**src/rtl/fifo_rd_engine.sv**
```systemverilog
`default_nettype none
// ============================================================================
//  Module      : fifo_rd_engine
//  Description : Burst read engine. On a start request it pops up to
//                burst_len words from a FIFO (one-cycle read latency),
//                buffers them in a 2-entry skid buffer and presents them
//                on a valid/ready stream with a last marker on the final
//                word of the burst. Emits a one-cycle done pulse per burst.
//
//  Ports       : r_clk      - read-domain clock (rising edge)
//                rrst       - synchronous active-high reset
//                start      - burst request, sampled only in IDLE
//                burst_len  - words to drain, latched on accepted start
//                fifo_empty - FIFO empty flag
//                rd_req     - FIFO pop request (combinational)
//                data_out   - FIFO read data, valid 1 cycle after rd_req
//                m_valid    - stream valid
//                m_ready    - stream ready
//                m_data     - stream data
//                m_last     - final word of burst (qualified by m_valid)
//                busy       - engine not idle
//                done       - one-cycle burst-complete pulse
//                rd_count   - words delivered in current/last burst
//
//  Revision    : 1.0 - initial release
// ============================================================================
module fifo_rd_engine #(
    parameter int DATA_WIDTH = 8
) (
    input  logic                  r_clk,
    input  logic                  rrst,
    input  logic                  start,
    input  logic [7:0]            burst_len,
    input  logic                  fifo_empty,
    output logic                  rd_req,
    input  logic [DATA_WIDTH-1:0] data_out,
    output logic                  m_valid,
    input  logic                  m_ready,
    output logic [DATA_WIDTH-1:0] m_data,
    output logic                  m_last,
    output logic                  busy,
    output logic                  done,
    output logic [8:0]            rd_count
);

    typedef enum logic [1:0] {
        S_IDLE  = 2'd0,
        S_DRAIN = 2'd1,
        S_FLUSH = 2'd2,
        S_DONE  = 2'd3
    } state_t;

    state_t                r_state;
    logic [7:0]            r_len;       // latched burst length
    logic [7:0]            r_issued;    // rd_req pulses issued this burst
    logic [7:0]            r_recv;      // words pushed into the buffer this burst
    logic                  r_inflight;  // a FIFO word arrives this cycle
    logic [1:0]            r_occ;       // buffer occupancy (0..2)
    logic [DATA_WIDTH-1:0] r_buf0;      // head entry
    logic [DATA_WIDTH-1:0] r_buf1;      // tail entry
    logic                  r_last0;
    logic                  r_last1;
    logic [8:0]            r_rd_count;
    logic                  r_busy;
    logic                  r_done;

    logic                  w_pop;
    logic                  w_push;
    logic [1:0]            w_load;
    logic                  w_rd_req;
    logic                  w_last_in;
    logic                  w_flush_done;
    logic                  w_last_issue;

    assign w_pop  = (r_occ != 2'd0) && m_ready;
    assign w_push = r_inflight;

    // Buffer commitment after this cycle's pop, counting the word already
    // in flight. Credit is taken for a same-cycle pop so that a streaming
    // burst with m_ready held high issues one read every cycle while still
    // guaranteeing a free slot for every outstanding read.
    assign w_load = (r_occ - {1'b0, w_pop}) + {1'b0, r_inflight};

    assign w_rd_req = (r_state == S_DRAIN) && !rrst && !fifo_empty &&
                      (r_issued < r_len) && (w_load < 2'd2);

    assign w_last_issue = w_rd_req && ((r_issued + 8'd1) == r_len);

    // The incoming word is the last of the burst when it is word number r_len.
    assign w_last_in = ((r_recv + 8'd1) == r_len);

    // Buffer drains empty at the end of this cycle with nothing in flight.
    assign w_flush_done = !r_inflight &&
                          ((r_occ == 2'd0) || ((r_occ == 2'd1) && w_pop));

    assign rd_req   = w_rd_req;
    assign m_valid  = (r_occ != 2'd0);
    assign m_data   = r_buf0;
    assign m_last   = r_last0 && (r_occ != 2'd0);
    assign busy     = r_busy;
    assign done     = r_done;
    assign rd_count = r_rd_count;

    always_ff @(posedge r_clk) begin
        if (rrst) begin
            r_state    <= S_IDLE;
            r_len      <= 8'd0;
            r_issued   <= 8'd0;
            r_recv     <= 8'd0;
            r_inflight <= 1'b0;
            r_occ      <= 2'd0;
            r_buf0     <= '0;
            r_buf1     <= '0;
            r_last0    <= 1'b0;
            r_last1    <= 1'b0;
            r_rd_count <= 9'd0;
            r_busy     <= 1'b0;
            r_done     <= 1'b0;
        end else begin
            r_done     <= 1'b0;
            r_inflight <= w_rd_req;

            if (w_rd_req) begin
                r_issued <= r_issued + 8'd1;
            end
            if (w_push) begin
                r_recv <= r_recv + 8'd1;
            end
            if (w_pop) begin
                r_rd_count <= r_rd_count + 9'd1;
            end

            // Two-entry FIFO-ordered buffer; head is always r_buf0.
            case ({w_push, w_pop})
                2'b10: begin
                    if (r_occ == 2'd0) begin
                        r_buf0  <= data_out;
                        r_last0 <= w_last_in;
                    end else begin
                        r_buf1  <= data_out;
                        r_last1 <= w_last_in;
                    end
                    r_occ <= r_occ + 2'd1;
                end
                2'b01: begin
                    r_buf0  <= r_buf1;
                    r_last0 <= r_last1;
                    r_occ   <= r_occ - 2'd1;
                end
                2'b11: begin
                    // Occupancy unchanged; new word lands behind any survivor.
                    if (r_occ == 2'd1) begin
                        r_buf0  <= data_out;
                        r_last0 <= w_last_in;
                    end else begin
                        r_buf0  <= r_buf1;
                        r_last0 <= r_last1;
                        r_buf1  <= data_out;
                        r_last1 <= w_last_in;
                    end
                end
                default: begin
                end
            endcase

            case (r_state)
                S_IDLE: begin
                    if (start) begin
                        r_len      <= burst_len;
                        r_issued   <= 8'd0;
                        r_recv     <= 8'd0;
                        r_rd_count <= 9'd0;
                        r_busy     <= 1'b1;
                        if (burst_len == 8'd0) begin
                            r_state <= S_DONE;
                            r_done  <= 1'b1;
                        end else begin
                            r_state <= S_DRAIN;
                        end
                    end
                end
                S_DRAIN: begin
                    if (w_last_issue) begin
                        r_state <= S_FLUSH;
                    end
                end
                S_FLUSH: begin
                    if (w_flush_done) begin
                        r_state <= S_DONE;
                        r_done  <= 1'b1;
                    end
                end
                S_DONE: begin
                    r_state <= S_IDLE;
                    r_busy  <= 1'b0;
                end
                default: begin
                    r_state <= S_IDLE;
                    r_busy  <= 1'b0;
                end
            endcase
        end
    end

endmodule
`default_nettype wire

```
**config.mk**
```make
export PLATFORM = asap7
export DESIGN_NAME = fifo_rd_engine
export DESIGN_NICKNAME = d
export VERILOG_FILES = /design/src/rtl/fifo_rd_engine.sv
export SDC_FILE = /design/constraint.sdc
export NUM_CORES = 1
export LEC_CHECK = 0
export CELL_PAD_IN_SITES_DETAIL_PLACEMENT = 1
export CELL_PAD_IN_SITES_GLOBAL_PLACEMENT = 1
export CORE_MARGIN = 1
export CORE_UTILIZATION = 33
export CORNER = BC
export CTS_BUF_LIST = BUFx4_ASAP7_75t_R BUFx8_ASAP7_75t_R BUFx16f_ASAP7_75t_R
export DETAILED_ROUTE_END_ITERATION = 8
export DONT_BUFFER_PORTS = 1
export PLACE_DENSITY = 0.63
export SKIP_CTS_REPAIR_TIMING = 1
export SKIP_LAST_GASP = 1
export SLEW_MARGIN = 40
export SYNTH_ARGS = -nofsm -noshare
export SYNTH_HDL_FRONTEND = slang
export SYNTH_SLANG_ARGS = --single-unit
```
**constraint.sdc**
```tcl
# times in ps, capacitances in fF
create_clock -name r_clk -period 300 [get_ports r_clk]
set_input_delay 75 -clock r_clk [delete_from_list [all_inputs] [get_ports r_clk]]
set_output_delay 75 -clock r_clk [all_outputs]
set_load 1 [all_outputs]
```
==> results.md, run 1 <==
- HPWL after detailed placement: 664.8 um
- Crit-path slowest cell: DFFHQNx1
- Worst hold start: rrst
- M4 routed WL: 63 um
- Final period util: 0.9523
- Min-delay worst type: in -> reg
- GRT Total Usage: 0.05873
- Clock transition at path regs: 15 ps
- Library cells used by synthesis: 39
- Remaining Overflow, GRT: 0
- Largest net degree at the start of global routing: 30
- CTS buffer count: 9
- Synth top area share: 0.3644
- Fraction of registers with async set/reset: 0
- Count leader, synth: DFFHQNx1
- Clock Tree Root: BUFx4
- Critical path, cell by cell: OR4x1, INVx1, OR3x1, AND5x1, AND2x2
- Delay of the slowest cell on the worst path: 52 ps
- Die span in x: 13.86 um
- Place WS: 43.80 ps
- Fraction of layout cells with a size suffix above 1: 0.3179
- Fin nets: 384
- Die area: 192.0 um^2
- # setup viols final: 0
- Primary FF master, synth: DFFHQNx1
- # diodes: 0
- RSZ-0062 raised after global routing: no
- M3 Routed Length: 390 um
- Crit Path Category: reg -> out
- Critical path peak fanout: 6
- Post-synth design cell area: 46.41 um^2
- Synth top area cells: DFFHQNx1, OA211x2, NAND2x1
- P_leak: 31.77 nW
- Via count: 2,970
- Vias per std cell: 6.542
- Synth-to-Final Area Change: 6.472%
- Worst Clk Skew: 2.823 ps
- Max VDD drop: 0.002664 V
- Die H: 13.86 um
- Initial Util: 0.3380
- Max cap viols: 0
- First-pass GRT wire length: 1418 um
- Yosys reg bits: 58
- Wire length per cell: 1.938 um
- Req. time, crit path: 225 ps
- Number of buffers added on ports: 0
- M2 wire length: 383 um
- Yosys top cell by area: DFFHQNx1
- Placer Congestion: 0.5332
- F_max: 3.500 GHz
- Fin worst setup slack: 14.31 ps
- Number of global-route vias before repair: 2,864
- Rel. slew slack: 0.6007
- Number of endpoints with negative hold slack in the final report: 0
- Clock sinks: 58
- Synthesized instance count: 370
- Depth of the CTS H-tree: 3
- Setup Total Neg Slack: 0 ps
- Pwr per Cell Area: 12,880 nW/um^2
- 1st-iter DRT viols: 106
- Crit path launch type: flip-flop
- Capturing element type of the critical path: primary output
- Status: complete, no violations
- Post-synthesis sequential area ratio: 0.3644
- Max Root-Sink Buffers: 2
- Synth top cells by count: DFFHQNx1, INVx1, NAND2x1, OA211x2, NOR2x1
- Ports: 43
- Synth Area per Inst: 0.1254 um^2
- Syn Nets: 391
- Reg2reg start: r_issued[0]
- Antenna-violating nets left: 0
- Pre-antenna DRT Iters: 4
- WHS: 23.26 ps
- Tmin final: 285.7 ps
- Fin. max-slew vios: 0
- Routed WL: 880 um
- Drc violations: 0
- Core footprint: 137.3 um^2
- Std cell rows: 43
- Worst EP arrival: 211 ps
- CTS tree: done
- Yosys warning count: 1
- CP startpoint: r_occ[1]
- Clk Latency, worst-skew pair: 46 ps
- Tightest Pin Transition: 127.8 ps
[sequential cells by signal, summed over array words and instances, names as in the netlist]
signal	flops
busy	1
r_buf1	8
r_occ	2
m_data	8
r_len	8
r_issued	8
done	1
r_state	2
r_last0	1
r_inflight	1
r_last1	1
r_recv	8
rd_count	9
[critical path, delay by kind of cell, from the launching register on]
kind | cells | cell delay [ps]
buffers and inverters | 1 | 6
DFF | 1 | 52
and+or+nand+nor | 4 | 104
[final cells by class]
type	instances	area [um^2]
clock buffer	15	1.823
clock inverter	1	0.05832
fill	788	87.89
inverter	49	2.158
multi-input combinational	241	25.60
sequential	58	16.91
tap	86	2.508
timing repair buffer	4	0.3499
[final timing paths]
| kind | endpoint | slack, ps | cells after the start |
|---|---|---|---|
| worst min-delay path | r_state[0] | 23 | 1 |
| worst max-delay path | rd_req | 14 | 5 |
| worst min register to register | r_issued[7] | 43 | 1 |
| worst max register to register | r_state[1] | 60 | 7 |
[stage by stage]
step | power, mW | cells | instance area (um^2) | utilization
after floorplan | 0.3876 | 370 | 46.41 | -
after global placement | 0.3916 | 438 | 47.53 | 0.3462
after detailed placement | 0.3921 | 438 | 47.53 | 0.3462
after CTS | 0.6418 | 454 | 49.41 | 0.3599
after global routing | 0.6563 | 454 | 49.41 | 0.3599
final | 0.6364 | 454 | 49.41 | 0.3599
[per-layer routing]
| metal | GRT usage | part of all wire | vias up |
|---|---|---|---|
| M3 | 0.1039 | 0.44 | 119 |
| M2 | 0.1348 | 0.44 | 1593 |
| M4 | 0.02052 | 0.072 | 35 |
| M1 | - | - | 1223 |
| M7 | 0 | 0 | - |
| M6 | 0 | 0 | 0 |
| M5 | 0.03146 | 0.049 | 0 |
[cell families (layout without fill, tap and decap cells)]
kind of cell    count (synthesis)  in the layout  share of synthesized area
simple gates                  137            137                     0.2711
fa+ha+maj                       1              1                   0.002828
compound gates                 79             79                     0.1945
buf+inv                        71             69                    0.08388
flops                          58             58                     0.3644
xor+xnor                       24             24                    0.08325
[cell usage in the layout, fill, tap and decap left out, types with 2 or more instances in the layout]
master,netlist,routed
AOI21x1,10,10
BUFx4,0,13
BUFx3,1,4
OR2x2,15,15
AO21x1,15,15
NOR2x1,21,21
DFFHQNx1,58,58
OA211x2,27,27
AND5x1,2,2
AND4x1,2,2
AOI211x1,2,2
XNOR2x2,15,15
OR3x1,20,20
INVx1,48,48
AND2x2,11,11
OR4x1,6,6
OR5x1,3,3
NAND2x1,30,30
INVx2,1,2
AOI22x1,2,2
NOR3x1,2,2
OAI21x1,6,6
XOR2x2,8,8
OA21x2,12,12
AND3x1,20,20
[where the power goes]
part           internal, mW  switching (mW)  total (mW)
Sequential            0.301         0.00953       0.310
Combinational        0.0373          0.0337      0.0711
Clock                 0.148           0.107       0.255
Total                 0.486           0.150       0.636
No activity file was read; power rests on OpenSTA's default activity.
==> run 2, diff against run 1 <==
==> constraint.sdc (replaced) <==
# times in ps, capacitances in fF
create_clock -name r_clk -period 310 [get_ports r_clk]
set_input_delay 77.5 -clock r_clk [delete_from_list [all_inputs] [get_ports r_clk]]
set_output_delay 77.5 -clock r_clk [all_outputs]
set_load 1 [all_outputs]
==> run 2 against run 1 <==
Register-to-register slack improved by 8 ps. Largest cell class unchanged. Hold slack improved by 3.8 ps. Highest routed layer unchanged. Critical path type unchanged. Routed wire length fell by 1.0%. Global-route usage shrank 0.057 points.
==> results.md, run 2 (same netlist as run 1, synthesis figures left out) <==
- Tmin final: 289.5 ps
- Clock transition at path regs: 15 ps
- Most used cell, CP: AND2x2
- Via count: 2,975
- Max VDD drop: 0.001891 V
- Delay of the slowest cell on the worst path: 51 ps
- Setup Total Neg Slack: 0 ps
- Pre-antenna DRT Iters: 2
- Wire length per cell: 1.927 um
- Die span in x: 13.86 um
- Die area: 192.0 um^2
- Drc violations: 0
- Crit path launch type: flip-flop
- F_max: 3.454 GHz
- FF-to-FF setup slack: 68 ps
- Most frequent cells in the layout: DFFHQNx1, INVx1, NAND2x1, OA211x2, NOR2x1
- Max cap viols: 0
- Commonest non-fill, non-tap cell in the layout: DFFHQNx1
- Ports: 43
- CTS buffer count: 9
- Clock Tree Root: BUFx4
- Final core utilization: 0.3573
- Min-delay worst type: in -> reg
- Number of global-route vias before repair: 2,879
- CTS tree: done
- Core footprint: 137.3 um^2
- Cell family with most CP delay: simple AND/OR/NAND/NOR gates
- Largest net degree at the start of global routing: 30
- Number of fillers in the final layout: 796
- Synth-to-Final Area Change: 5.718%
- Fraction of layout cells with a size suffix above 1: 0.3142
- Std cell rows: 43
- Rel. slew slack: 0.5995
- Crit-path slowest cell: DFFHQNx1
- Vias per std cell: 6.582
- Clk Latency, worst-skew pair: 46 ps
- Crit Path Category: reg -> out
- Status: complete, no violations
- Max Root-Sink Buffers: 2
- Req. time, crit path: 233 ps
- Final period util: 0.9339
- Die H: 13.86 um
- First-pass GRT wire length: 1415 um
- Worst EP arrival: 212 ps
- Depth of the CTS H-tree: 3
- # setup viols final: 0
- HPWL after detailed placement: 652 um
- 1st-iter DRT viols: 63
- Max reg flops: 9
- Tightest Pin Transition: 128.2 ps
- Routed WL: 871 um
- Critical path buffer and inverter count: 1
- P_leak: 31.35 nW
- RSZ-0062 raised after global routing: no
- Initial Util: 0.3380
- Placer Congestion: 0.5359
- Worst Clk Skew: 2.222 ps
- Fin. max-slew vios: 0
- Pwr per Cell Area: 12,010 nW/um^2
- Number of endpoints with negative hold slack in the final report: 0
- Antenna-violating nets left: 0
- Fin nets: 383
- Remaining Overflow, GRT: 0
- Clock sinks: 58
- Number of buffers added on ports: 0
- GRT Total Usage: 0.05816
- Critical path, cell by cell: BUFx3, AND2x2, OR3x1, AND5x1, AND2x2
- Capturing element type of the critical path: primary output
- # diodes: 0
- Critical path peak fanout: 7
run 2: cell types whose count changed in the layout (fill, tap and decap cells not counted):
cell,delta
BUFx16f,-1
INVx2,-1
BUFx3,-1
INVx3,+2
BUFx4,-2
BUFx8,+1
run 2: metrics by stage:
stage          hold slack, ps  total power [mW]  area [um^2]  setup slack, ps  std cells
2_1_floorplan           39.37            0.3751        46.41            39.33        370
3_3_place_gp            42.17            0.3791        47.44            48.03        437
3_5_place_dp            41.62            0.3795        47.44            48.49        437
4_1_cts                 23.38            0.5953        49.06            18.45        452
5_1_grt                 23.08            0.6083        49.06            12.50        452
6_report                27.04            0.5893        49.06            20.51        452
run 2: path summary, 6_finish.rpt:
kind          startpoint           to  cells after the start
min                 rrst   r_state[0]                      1
max           r_inflight       rd_req                      5
min reg2reg  r_issued[7]  r_issued[7]                      1
max reg2reg  r_issued[1]   r_state[1]                      7
run 2: report_power, final:
group,switching (mW),total (mW),internal (mW)
Combinational,0.0326,0.0688,0.0361
Sequential,0.00963,0.301,0.291
Clock,0.104,0.220,0.116
run 2: routing by layer:
metal,GRT usage,vias up,routed length (um)
M7,0,-,0
M6,0,0,0
M4,0.02524,34,55
M1,-,1220,-
M5,0.02419,0,34
M3,0.1066,102,393
M2,0.1307,1619,388
run 2: cell type report:
class                           instances  area (um^2)  area share
Multi-Input combinational cell        241        25.60      0.5218
Timing Repair Buffer                    3       0.2624    0.005349
Sequential cell                        58        16.91      0.3447
Clock inverter                          2       0.1458    0.002972
Tap cell                               86        2.508     0.05111
Clock buffer                           13        1.473     0.03001
Inverter                               49        2.158     0.04398
==> run 3, diff against run 2 <==
--- a/config.mk
+++ b/config.mk
@@ -8,12 +8,12 @@
 export CELL_PAD_IN_SITES_DETAIL_PLACEMENT = 1
 export CELL_PAD_IN_SITES_GLOBAL_PLACEMENT = 1
 export CORE_MARGIN = 1
-export CORE_UTILIZATION = 33
+export CORE_UTILIZATION = 50
 export CORNER = BC
 export CTS_BUF_LIST = BUFx4_ASAP7_75t_R BUFx8_ASAP7_75t_R BUFx16f_ASAP7_75t_R
 export DETAILED_ROUTE_END_ITERATION = 8
 export DONT_BUFFER_PORTS = 1
-export PLACE_DENSITY = 0.63
+export PLACE_DENSITY = 0.86
 export SKIP_CTS_REPAIR_TIMING = 1
 export SKIP_LAST_GASP = 1
 export SLEW_MARGIN = 40
==> run 3 against run 2 <==
Cell count fell by 3.3%. Flip-flop and latch count did not move. Routed wire length fell by 6.2%. Largest cell class unchanged. Highest routed layer unchanged.
==> results.md, run 3 (same netlist as run 1, synthesis figures left out) <==
- Status: complete, no violations
- Min-delay worst type: in -> reg
- P_leak: 31.91 nW
- # setup viols final: 0
- Clk Latency, worst-skew pair: 46 ps
- Final period util: 0.9294
- CTS tree: done
- Crit-path slowest cell: DFFHQNx1
- Number of buffers added on ports: 0
- Wire length per cell: 1.870 um
- # diodes: 0
- Die area: 135.4 um^2
- Core footprint: 90.32 um^2
- Most frequent cells in the layout: DFFHQNx1, INVx1, NAND2x1, OA211x2, NOR2x1
- GRT Total Usage: 0.07653
- Commonest non-fill, non-tap cell in the layout: DFFHQNx1
- Overall power: 0.6441 mW
- 1st-iter DRT viols: 80
- Tmin final: 288.1 ps
- Critical path, cell by cell: INVx1, OA211x2, OR3x1, AO21x1, AND2x2
- Max VDD drop: 0.003397 V
- Delay of the slowest cell on the worst path: 51 ps
- Die span in x: 11.63 um
- Max Root-Sink Buffers: 2
- Number of global-route vias before repair: 2,969
- Crit Path Category: reg -> out
- Rel. slew slack: 0.6005
- Clock transition at path regs: 16 ps
- Fraction of layout cells with a size suffix above 1: 0.3161
- Die H: 11.63 um
- Max cap viols: 0
- F_max: 3.471 GHz
- Depth of the most critical reg-to-reg path: 7
- Pre-antenna DRT Iters: 2
- Antenna-violating nets left: 0
- Fin nets: 383
- Clock Tree Root: BUFx4
- Final core utilization: 0.5438
- Ports: 43
- Req. time, crit path: 233 ps
- Routed WL: 817 um
- Instance count on the critical path: 5
- Std cell rows: 35
- Pwr per Cell Area: 13,110 nW/um^2
- HPWL after detailed placement: 621.2 um
- Worst EP arrival: 211 ps
- Cells on Worst Hold Path: 1
- Crit path launch type: flip-flop
- WHS: 24.26 ps
- Depth of the CTS H-tree: 3
- CTS buffer count: 9
- Fin area: 49.12 um^2
- Placer Congestion: 0.5251
- Initial Util: 0.5138
- Remaining Overflow, GRT: 0
- Vias per std cell: 6.986
- Fin. max-slew vios: 0
- First-pass GRT wire length: 1342 um
- RSZ-0062 raised after global routing: no
- Capturing element type of the critical path: primary output
- Cell family with most CP delay: flip-flops
- Critical path peak fanout: 5
- Number of endpoints with negative hold slack in the final report: 0
- Clock sinks: 58
- Tightest Pin Transition: 127.8 ps
- Placed Area: 46.98 um^2
- Via count: 3,053
- Drc violations: 0
- Critical path buffer and inverter count: 1
- Worst Clk Skew: 3.510 ps
- Synth-to-Final Area Change: 5.844%
- Setup Total Neg Slack: 0 ps
- Max reg flops: 9
- Largest net degree at the start of global routing: 30
## run 3: final cells by class
| type | count | area (um^2) |
|---|---|---|
| clock buffers | 14 | 2.012 |
| inverters | 49 | 2.158 |
| repair buffers | 3 | 0.2624 |
| multi-input cells | 241 | 25.60 |
| flip-flops and latches | 58 | 16.91 |
| well taps | 70 | 2.041 |
| fillers | 656 | 41.20 |
| clock inverters | 2 | 0.1312 |
## run 3: power by group
part	total [mW]	switching, mW	internal [mW]
Combinational	0.0692	0.0331	0.0361
Clock	0.275	0.109	0.166
Sequential	0.300	0.00917	0.291
## run 3: worst register-to-register path, stage by stage, from the launching register on
cell and delay [ps]:
DFFHQNx1 59, OR4x2 46, OR2x2 22, OR5x1 34
AOI22x1 11, AND5x1 32, AO21x1 14, AND2x2 14
## run 3: final timing paths
path | start | to | slack, ps
setup / recovery | r_len[5] | rd_req | 22
hold / removal | rrst | r_state[0] | 24
setup reg to reg | r_issued[1] | r_state[1] | 71
hold reg to reg | r_issued[7] | r_issued[7] | 42
## run 3: layer usage
| metal | GRT usage | vias to the layer above | wire [um] | part of all wire |
|---|---|---|---|---|
| M7 | 0 | - | 0 | 0 |
| M6 | 0 | 0 | 0 | 0 |
| M5 | 0.02112 | 0 | 26 | 0.032 |
| M4 | 0.02986 | 30 | 59 | 0.072 |
| M3 | 0.1550 | 113 | 397 | 0.49 |
| M2 | 0.1669 | 1690 | 333 | 0.41 |
| M1 | - | 1220 | - | - |
## run 3: stage by stage
stage | setup WS, ps | std cells
2_1_floorplan | 39.33 | 370
4_1_cts | 22.03 | 437
6_report | 21.87 | 437
3_3_place_gp | 48.95 | 421
3_5_place_dp | 48.11 | 421
5_1_grt | 13.99 | 437
